File: src/rtl/fetch_unit.sv
// rtl/fetch_unit.sv - instruction fetch stage: PC, IR, next-PC selection and imem handshake
module fetch_unit #(
    parameter logic [31:0] RESET_PC = 32'h0000_3000,
    parameter int          TIMEOUT  = 16
) (
    input  logic        clk,
    input  logic        rst,
    input  logic        pc_wr,
    input  logic        ir_wr,
    input  logic [1:0]  npc_op,
    input  logic [31:0] jr_target,
    output logic        imem_req,
    output logic [31:0] imem_addr,
    input  logic [31:0] imem_rdata,
    input  logic        imem_ready,
    output logic        stall,
    output logic        fetch_err,
    output logic [31:0] pc,
    output logic [31:0] pc_link,
    output logic [31:0] ir,
    output logic [5:0]  op,
    output logic [5:0]  func,
    output logic [4:0]  rs,
    output logic [4:0]  rt,
    output logic [4:0]  rd,
    output logic [15:0] imm16
);

    typedef enum logic {IDLE, WAIT} state_t;

    // Last WAIT-state cycle that may still see ready before the fetch is abandoned.
    localparam logic [7:0] CNT_LAST = 8'(TIMEOUT - 1);

    state_t      state, state_nx;
    logic [7:0]  cnt, cnt_nx;
    logic        pend_pc, pend_pc_nx;
    logic [31:0] pc_q, pc_nx;
    logic [31:0] ir_q;
    logic        err_q;
    logic        pc_load, ir_load, err_set, timeout_now;
    logic [31:0] pc_plus4;
    logic [31:0] br_offset;
    logic [31:0] jr_aligned;

    assign pc_plus4   = pc_q + 32'd4;
    assign br_offset  = {{14{ir_q[15]}}, ir_q[15:0], 2'b00};
    assign jr_aligned = jr_target & 32'hFFFF_FFFC;

    // State, counter, pending PC-write flag, PC, IR and sticky error register.
    always_ff @(posedge clk or posedge rst) begin
        if (rst) begin
            state   <= IDLE;
            cnt     <= 8'd0;
            pend_pc <= 1'b0;
            pc_q    <= RESET_PC;
            ir_q    <= 32'd0;
            err_q   <= 1'b0;
        end else begin
            state   <= state_nx;
            cnt     <= cnt_nx;
            pend_pc <= pend_pc_nx;
            if (pc_load) pc_q <= pc_nx;
            if (ir_load) ir_q <= imem_rdata;
            if (err_set) err_q <= 1'b1;
        end
    end

    // Next-state, request and PC/IR load decisions for the fetch handshake.
    always_comb begin
        state_nx    = state;
        cnt_nx      = cnt;
        pend_pc_nx  = pend_pc;
        pc_nx       = pc_q;
        pc_load     = 1'b0;
        ir_load     = 1'b0;
        err_set     = 1'b0;
        timeout_now = 1'b0;
        imem_req    = 1'b0;
        case (state)
            IDLE: begin
                if (ir_wr) begin
                    imem_req = 1'b1;
                    if (imem_ready) begin
                        ir_load = 1'b1;
                        if (pc_wr) begin
                            pc_load = 1'b1;
                            pc_nx   = pc_plus4;
                        end
                    end else begin
                        state_nx   = WAIT;
                        pend_pc_nx = pc_wr;
                        cnt_nx     = 8'd0;
                    end
                end else if (pc_wr) begin
                    pc_load = 1'b1;
                    case (npc_op)
                        2'b00:   pc_nx = pc_plus4;
                        2'b01:   pc_nx = pc_q + br_offset;
                        2'b10:   pc_nx = {pc_q[31:28], ir_q[25:0], 2'b00};
                        default: pc_nx = jr_aligned;
                    endcase
                end
            end
            WAIT: begin
                imem_req = 1'b1;
                if (imem_ready) begin
                    ir_load  = 1'b1;
                    state_nx = IDLE;
                    if (pend_pc) begin
                        pc_load = 1'b1;
                        pc_nx   = pc_plus4;
                    end
                end else if (cnt == CNT_LAST) begin
                    timeout_now = 1'b1;
                    err_set     = 1'b1;
                    state_nx    = IDLE;
                end else begin
                    cnt_nx = cnt + 8'd1;
                end
            end
            default: state_nx = IDLE;
        endcase
    end

    assign stall     = imem_req & ~imem_ready & ~timeout_now;
    assign fetch_err = err_q;
    assign pc        = pc_q;
    assign pc_link   = pc_q;
    assign imem_addr = pc_q;
    assign ir        = ir_q;
    assign op        = ir_q[31:26];
    assign rs        = ir_q[25:21];
    assign rt        = ir_q[20:16];
    assign rd        = ir_q[15:11];
    assign imm16     = ir_q[15:0];
    assign func      = ir_q[5:0];

endmodule

File: config.mk
export PLATFORM = asap7
export DESIGN_NAME = fetch_unit
export DESIGN_NICKNAME = d
export VERILOG_FILES = /design/src/rtl/fetch_unit.sv
export SDC_FILE = /design/constraint.sdc
export NUM_CORES = 1
export LEC_CHECK = 0
export ABC_AREA = 1
export BUFFER_PORTS_ARGS = -buffer_cell BUFx2_ASAP7_75t_R
export CAP_MARGIN = 20
export CORE_MARGIN = 1
export CORE_UTILIZATION = 38
export CORNER = TC
export CTS_BUF_LIST = BUFx16f_ASAP7_75t_R
export CTS_CLUSTER_SIZE = 10
export DETAILED_ROUTE_END_ITERATION = 8
export HOLD_SLACK_MARGIN = 2.0
export MAX_ROUTING_LAYER = M5
export PLACE_DENSITY_LB_ADDON = 0.05
export SETUP_SLACK_MARGIN = 15.0
export SLEW_MARGIN = 10
export SYNTH_ARGS = -nofsm -noshare
export SYNTH_HDL_FRONTEND = slang
export SYNTH_SLANG_ARGS = --single-unit
File: constraint.sdc
# times in ps, capacitances in fF
create_clock -name clk -period 465 [get_ports clk]
set_clock_uncertainty 5 [all_clocks]
set_input_delay 46.5 -clock clk [delete_from_list [all_inputs] [get_ports clk]]
set_output_delay 46.5 -clock clk [all_outputs]
set_load 0.5 [all_outputs]
# Word-level counts from Yosys, hierarchy flattened

Cells that the tools add are included.

Add/subtract/negate cells: 3
Eq/ne operators: 13
Muxes and demuxes: 32
Bitwise logic cells: 5
Reductions and logical operators: 5

Operators by type and width:

| cell                                                  | count |
|---|---|
| two-way mux 32 bit                                    | 6 |
| case mux 32 bit (3 select lines)                      | 1 |
| case mux 32 bit (2 select lines)                      | 1 |
| adder 32 x 3 -> 32 bit, second input constant         | 1 |
| adder 32 bit                                          | 1 |
| two-way mux 8 bit                                     | 4 |
| case mux 8 bit (2 select lines)                       | 1 |
| two-way mux 1 bit                                     | 15 |
| inequality test 3 bit, second input constant          | 4 |
| inequality test 2 bit, second input constant          | 5 |
| adder 8 x 1 -> 8 bit, second input constant           | 1 |
| equality test 8 x 4 -> 1 bit, second input constant   | 1 |
| case mux 1 bit (2 select lines)                       | 4 |
| AND reduction 7 bit                                   | 1 |
| AND reduction 6 bit                                   | 1 |
| AND reduction 4 bit                                   | 1 |
| NOT 1 bit                                             | 3 |
| AND reduction 3 bit                                   | 1 |
| bitwise AND 1 bit                                     | 2 |
| equality test 2 x 1 -> 1 bit, second input constant   | 1 |
| equality test 2 bit, second input constant            | 1 |
| zero test 2 bit                                       | 1 |
| inequality test 2 x 1 -> 1 bit, second input constant | 1 |

Word-level logic and storage cells: 65
Output and inout port bits: 174
Register bits: 75

# Longest topological paths before layout

Gate-level depths: netlist of run 1.

Word-level depth: 6
Mapped depth: 13
Depth with buffers taken out: 12

# Worst setup path before layout of run 1

OpenSTA, ideal clock, no wires.

Path type: register to register
Start: register ir_q[1] (netlist: ir[1])
End: register pc_q[14] (netlist: imem_addr[14])
Library setup time: 18.8 ps
Path buffers: 0
Slack: 96.4 ps
Period minus slack after synthesis: 368.6 ps
Arrival time: 344.8 ps
Stages on the path, launching flop included: 12
Data required time: 441.2 ps
Path through: DFFASRHQNx1 > INVx1 > FAx1 > INVx1 > NAND3x1 > AOI21x1 > NAND2x1 > AOI21x1 > XOR2x2 > NAND2x1 > AOI21x1 > OA21x2

Word-level cells in the longest chain between the ends: 5

Ends and longest elaborated chain:

| element                          | RTL line | source |
|---|---|---|
| from (decl)                      | 38       | `logic [31:0] ir_q;` |
| from (signal assigned)           | 63       | `if (ir_load) ir_q <= imem_rdata;` |
| adder 32 bit                     | 98       | `2'b01: pc_nx = pc_q + br_offset;` |
| case mux 32 bit (3 select lines) | 96       | `case (npc_op)` |
| two-way mux 32 bit               | 94       | `end else if (pc_wr) begin` |
| two-way mux 32 bit               | 81       | `if (ir_wr) begin` |
| case mux 32 bit (2 select lines) | 79       | `case (state)` |
| to (signal assigned)             | 62       | `if (pc_load) pc_q <= pc_nx;` |
| to (decl)                        | 37       | `logic [31:0] pc_q, pc_nx;` |

Every way passes these cells. The select of a mux whose other input is x is not followed.
A chain may end at the register's enable or synchronous reset.

# Worst setup path in the final report of run 1

Ends and elaborated chain as after synthesis.

==> summary.txt, run 1 <==
Detailed routing
  • DR vias: about 9,900
  • DRT Wirelength: about 3600 µm
  • DRT Pass-1 Iters: 4
  • DRC: 0
  • Initial DRC Count: 156
  • Routed len/inst: approximately 2.5 µm
  • Remaining antenna violation count after routing: 0
  • Via density: roughly 7.0

STA
  • Setup TNS: 0 ps
  • RSZ-0062 raised after global routing: false
  • Final cycle utilization of the critical path: between 80 and 90%
  • Endpoints failing setup: 0
  • Max Slew Vio Count: 0
  • Min Clock Period, post-route: roughly 420 ps
  • Slew @ Worst Pin: 225 ps
  • Final hold vios: 0
  • Slew headroom: between 20 and 30%
  • Fmax: ~2.4 GHz

Synthesis
  • Flop and latch count out of synthesis: 73
  • Largest area contributor in the netlist: DFFASRHQNx1
  • Distinct cells, synth: 45
  • Cells after Synth: between 1,000 and 1,500
  • Syn_area_per_cell: ~0.12 µm²
  • Area contributors post-synth: DFFASRHQNx1, OAI21x1, BUFx2
  • Seq/Total Area, Yosys: a little over a fifth
  • Top-area cell type share of the netlist area: a little over a fifth
  • Synth async-reset ratio: 100%
  • Synth Flop Type: DFFASRHQNx1
  • Yosys warns: 1
  • Synthesized area: about 130 µm²

Floorplanning
  • Die X-Extent: between 20 and 25 µm
  • Die area: ~400 µm²
  • Core box area: ~330 µm²
  • Die Ht: ~20 µm
  • I/O pin cnt: 245
  • Cell row count: 67
  • Starting Density: 38.5%

Critical path
  • Slowest-stage cell, CP: DFFASRHQNx1
  • FF-to-FF End: imem_addr[14]
  • CP max stage delay: 72 ps
  • Most frequent CP cell: AOI21x1
  • Worst Path Arrival: between 400 and 500 ps
  • CP bufs+invs: 2
  • RR Startpoint: ir[1]
  • CP delay by family, top: compound AO/OA/AOI/OAI gates
  • Reg2Reg Depth: 11
  • Kind of critical path: flop to flop
  • Critical path cell sequence: INVx1, FAx1, INVx1, NAND3x1, AOI21x1, NAND2x1, AOI21x1, XOR2x2, NAND2x1, AOI21x1, OA21x2
  • Critical Path Sink Type: flop
  • Startpoint Class: flop
  • Max FO, Critical Path: 7
  • R2R setup slack: about 50 ps
  • WP data required: around 490 ps
  • Crit. Startpoint: ir[1]

Layout
  • Fin util: a little over two fifths
  • Non-filler cells, final: roughly 1,400
  • Antenna diodes: 0
  • Storage cell area: approximately 28 µm²
  • Commonest cells after routing, fill and taps aside: BUFx2, INVx1, OAI21x1
  • Net count, final: between 1,000 and 1,500
  • Commonest non-fill, non-tap cell in the layout: BUFx2
  • Area growth from synthesis to layout: 13.0%
  • Area of the multi-input gates: slightly below 80 µm²
  • Fillers: roughly 1,900
  • Share of cells above drive strength 1: about 36%

Clock network
  • # clock sinks: 73
  • Setup bufs post-CTS: 0
  • CTS Buf Count: 9
  • CTS tree: done
  • Clock Root Buffer: BUFx16f
  • Resized cells post-CTS: 0
  • CTS Hold Bufs: 0
  • Worst skew pair latency: 50 ps
  • Max Root-Sink Buffers: 2
  • Clock Pin Slew Worst Setup and Hold Paths: ~12 ps
  • H-tree Lvls: 3

Pwr
  • Peak VDD IR: 3.59 mV
  • Leak: 102 nW
  • Power per Cell Area: 10,200 nW/µm²

Place
  • Post-DP HPWL: approximately 2900 µm
  • Dpl cells: 1,401
  • Port buffer count: between 200 and 250
  • Routability Congestion: 0.674

Worst hold path
  • Hold Path Depth: 2
  • Hold path startpoint: pc_wr
  • Hold Crit Class: primary input to flop
  • Min-Delay Endpoint: pend_pc

Outcome
  • Outcome: finished, final reports clean

GRT
  • GR Util All Layers: between 10% and 20%
  • Vias in the first global route: a little over 9,000
  • First-pass GRT wire length: around 5300 µm
  • Largest net degree at the start of global routing: 60
  • Grt ovf: 0

Run
  • # Max-Cap Violations: 0
==> state kept, by name, summed over array words and instances (netlist names) <==
signal,cells
ir,32
cnt,8
state,1
fetch_err,1
imem_addr,30
pend_pc,1
==> worst reg2reg max path, stage delays in order, from the launching register on <==
cell and delay, ps:
DFFASRHQNx1 72, INVx1 43, FAx1 46, INVx1 34, NAND3x1 30, AOI21x1 27, NAND2x1 26, AOI21x1 23
XOR2x2 40, NAND2x1 10, AOI21x1 15, OA21x2 27
==> report_power, final <==
group          switching, W  leakage, nW  internal, W
combinational      0.000569         84.5     0.000395
sequential        0.0000665         12.5     0.000209
clock             0.0000896         5.06     0.000137
==> through the flow <==
stage,setup WS [ps],cell area (µm²),total power (W),hold slack [ps]
after floorplan,96.4,130,0.00111,49.4
after global placement,59.0,140,0.00125,59.1
after detailed placement,55.2,140,0.00125,59.8
after CTS,51.1,143,0.00148,11.5
after global routing,30.6,143,0.00153,11.8
final,48.6,143,0.00147,16.0
==> metal layers <==
metal | wire length [µm] | vias up | global-route usage, %
M7 | 0 | - | -
M6 | 0 | 0 | -
M5 | 121 | 0 | 2.48
M4 | 306 | 134 | 3.40
M3 | 1550 | 512 | 18.8
M2 | 1610 | 5486 | 27.2
M1 | - | 3731 | -
==> layout make-up <==
class	instances	area share [%]
tap	134	2.73
tie	79	2.41
multi-input combinational	705	55.1
timing repair buffer	250	13.0
clock inverter	7	0.325
clock buffer	9	2.01
sequential	73	19.3
inverter	160	5.14
==> how the worst max path moves through the flow <==
| stage | end | slack [ps] | cells past startpoint |
|---|---|---|---|
| floorplan | imem_addr[14] | 96 | 11 |
| global placement | imem_addr[14] | 59 | 11 |
| detailed placement | imem_addr[30] | 55 | 12 |
| CTS | imem_addr[14] | 51 | 11 |
| global route | imem_addr[30] | 31 | 12 |
| finish | imem_addr[14] | 49 | 11 |
==> synth_stat cells, types with 21 or more instances <==
master       count
AO21x1          82
AND3x1          51
XOR2x2          41
AOI21x1         84
DFFASRHQNx1     73
NAND2x1         63
NAND2x2         21
OAI21x1         88
BUFx2          139
INVx1          142
OA21x2          42
NOR2x1          84
==> cells by family after synthesis <==
kind of cell / Yosys count / synth area share [%]
adder cells (fa/ha/maj): 11 / 1.20
flip-flops: 73 / 21.8
AO/OA/AOI/OAI: 338 / 29.7
XOR/XNOR: 58 / 7.40
buffers and inverters: 321 / 15.8
AND/OR/NAND/NOR: 298 / 24.0
other: 2 / 0.0689
(Power assumes the default switching activity.)
==> run 2, diff against run 1 <==
CELL_PAD_IN_SITES_DETAIL_PLACEMENT = 2   (was unset)
CELL_PAD_IN_SITES_GLOBAL_PLACEMENT = 2   (was unset)
CORE_UTILIZATION = 34   (was 38)
==> run 2 against run 1 <==
Against the previous run: non-clock buffer count rose by 4; sequential power barely moved; via count rose by 2.1%; final area rose by 0.30%; critical endpoint unchanged; hold slack improved by 3.2 ps; routed wire length rose by 10%; global-route usage barely moved; first-iteration DRC count fell by 28%; power rose by 0.70%; worst setup slack improved by 15 ps; clock-buffer cell count did not move.
==> summary.txt, run 2 (synthesis gave the netlist of run 1 again) <==
Outcome
  • Outcome: finished, final reports clean

Clock network
  • H-tree Lvls: 3 (unchanged)
  • Max Root-Sink Buffers: 2 (unchanged)
  • CTS Hold Bufs: 0 (unchanged)
  • Clock Pin Slew Worst Setup and Hold Paths: 11 ps (about the same)
  • CTS tree: done
  • Resized cells post-CTS: 0 (unchanged)
  • Setup bufs post-CTS: 0 (unchanged)
  • Worst skew pair latency: 51 ps (about the same)
  • CTS Buf Count: 9 (unchanged)
  • # clock sinks: 73 (unchanged)
  • Clock Root Buffer: BUFx16f

Critical path
  • Max FO, Critical Path: 4 (-3)
  • WP data required: 491 ps (about the same)
  • Startpoint Class: flop
  • Kind of critical path: flop to flop
  • Critical Path Sink Type: flop
  • Worst Path Arrival: 427 ps (-14 ps)

Floorplanning
  • Die Ht: 21.3 µm (+5.2%)
  • Cell row count: 71 (+6.0%)
  • Die X-Extent: 21.3 µm (+5.2%)
  • Core box area: 370 µm² (+12%)
  • Die area: 454 µm² (+11%)
  • I/O pin cnt: 245 (unchanged)
  • Starting Density: 34.3% (-4.2 points)

Pwr
  • Sequential Power Share: 18.7% (about the same)
  • Switching fraction of total power: 49.7% (+0.32 points)
  • Peak VDD IR: 3.38 mV (-5.9%)
  • Power per Cell Area: 10,300 nW/µm² (+0.40%)
  • Switch Pwr: 0.000735 W (+1.3%)
  • Leak: 102 nW (+0.24%)
  • Clock share of power: 15.4% (about the same)
  • Pint: 0.000743 W (about the same)
  • Combinational share of power: 65.9% (+0.2 points)

STA
  • Fmax: 2.49 GHz (+3.7%)
  • Setup TNS: 0 ps (unchanged)
  • RSZ-0062 raised after global routing: false
  • Min Clock Period, post-route: 402 ps (-14.8 ps)
  • Endpoints failing setup: 0 (unchanged)
  • Final cycle utilization of the critical path: 86.4% (-3.2 points)
  • Final hold vios: 0 (unchanged)
  • Slew @ Worst Pin: 209 ps (-15.9 ps)
  • Max Slew Vio Count: 0 (unchanged)
  • Slew headroom: 34.6% (+5.0 points)

Layout
  • Fillers: 2,431 (+28%)
  • Non-filler cells, final: 1,428 (+0.78%)
  • Net count, final: 1,354 (+0.30%)
  • Antenna diodes: 0 (unchanged)
  • Commonest non-fill, non-tap cell in the layout: BUFx2
  • Share of cells above drive strength 1: 35.8% (+0.23 points)
  • Max reg flops: 32 (unchanged)
  • Area growth from synthesis to layout: 13.4%
  • Commonest cells after routing, fill and taps aside: BUFx2, INVx1, OAI21x1

Detailed routing
  • Via density: 7.05 (+1.3%)
  • DRT Wirelength: 3950 µm (+10%)
  • DRT Pass-1 Iters: 4 (unchanged)
  • Initial DRC Count: 113 (-28%)
  • Routed len/inst: 2.77 µm (+9.3%)
  • Remaining antenna violation count after routing: 0 (unchanged)
  • DR vias: 10,072 (+2.1%)
  • DRC: 0 (unchanged)

GRT
  • Grt ovf: 0 (unchanged)
  • Largest net degree at the start of global routing: 60 (unchanged)
  • GR Util All Layers: 13.7% (-0.040 points)
  • First-pass GRT wire length: 5830 µm (+9.4%)
  • Vias in the first global route: 9,836 (+6.3%)

Worst hold path
  • Hold Crit Class: primary input to flop

Place
  • Dpl cells: 1,413 (+0.86%)
  • Post-DP HPWL: 3210 µm (+12%)
  • Routability Congestion: 0.625 (-7.2%)
  • Port buffer count: 236 (unchanged)

Run
  • # Max-Cap Violations: 0 (unchanged)
==> run 2: changes by cell type in the layout (fill, tap and decap cells not counted), sizes merged <==
| cell | change |
|---|---|
| INV | -1 |
| BUF | +4 |
==> run 2: power by group through the flow <==
stage	clock [W]	sequential (W)	combinational, W
finish	0.000227	0.000277	0.000974
global route	0.000238	0.000282	0.00103
CTS	0.000231	0.000277	0.000985
floorplan	0	0.000241	0.000871
detailed placement	0	0.000280	0.000982
global placement	0	0.000279	0.000975
==> run 2: per-stage QoR <==
step                      area [µm²]  setup slack, ps  power [W]  util (%)  hold WS [ps]
final                            144             63.5    0.00148      38.9          19.2
after global routing             144             50.2    0.00155      38.9          16.1
after CTS                        144             62.3    0.00149      38.9          12.6
after detailed placement         140             67.7    0.00126      38.0          58.5
after global placement           140             70.2    0.00125      38.0          58.7
after floorplan                  130             96.4    0.00111         -          49.4
==> run 2: layout make-up <==
cell class              instances  area (µm²)  area share, %
clock inverters                 6       0.437          0.304
inverters                     160        7.36           5.12
well taps                     142        4.14           2.88
tie cells                      79        3.46           2.40
clock buffers                   9        2.89           2.01
flip-flops and latches         73        27.7           19.2
multi-input cells             705        79.0           54.9
repair buffers                254        18.8           13.1
==> run 2: routing by layer <==
layer / routed length, µm / vias up / part of all wire (%) / global-route usage (%)
M1: - / 3738 / - / -
M2: 1780 / 5751 / 45 / 26.1
M3: 1770 / 432 / 45 / 19.6
M4: 268 / 151 / 6.8 / 3.32
M5: 127 / 0 / 3.2 / 2.58
M6: 0 / 0 / 0 / -
M7: 0 / - / 0 / -
==> run 2: critical path, cell delays in order, from the launching register on <==
cell	delay (ps)
DFFASRHQNx1	72
INVx1	26
FAx1	37
INVx1	32
NAND3x1	29
AOI21x1	29
NAND2x1	27
AOI21x1	25
XOR2x2	42
NAND2x1	11
AOI21x1	15
OA21x2	27
==> run 2: path summary, 6_finish.rpt <==
kind	from	endpoint	slack [ps]	cells past startpoint
max	ir[1]	imem_addr[14]	63	11
min	pc_wr	pend_pc	19	2
max reg2reg	ir[1]	imem_addr[14]	63	11
min reg2reg	cnt[2]	cnt[2]	59	1
max in group asynchronous	rst	imem_addr[29]	320	3
min in group asynchronous	rst	imem_addr[24]	20	2
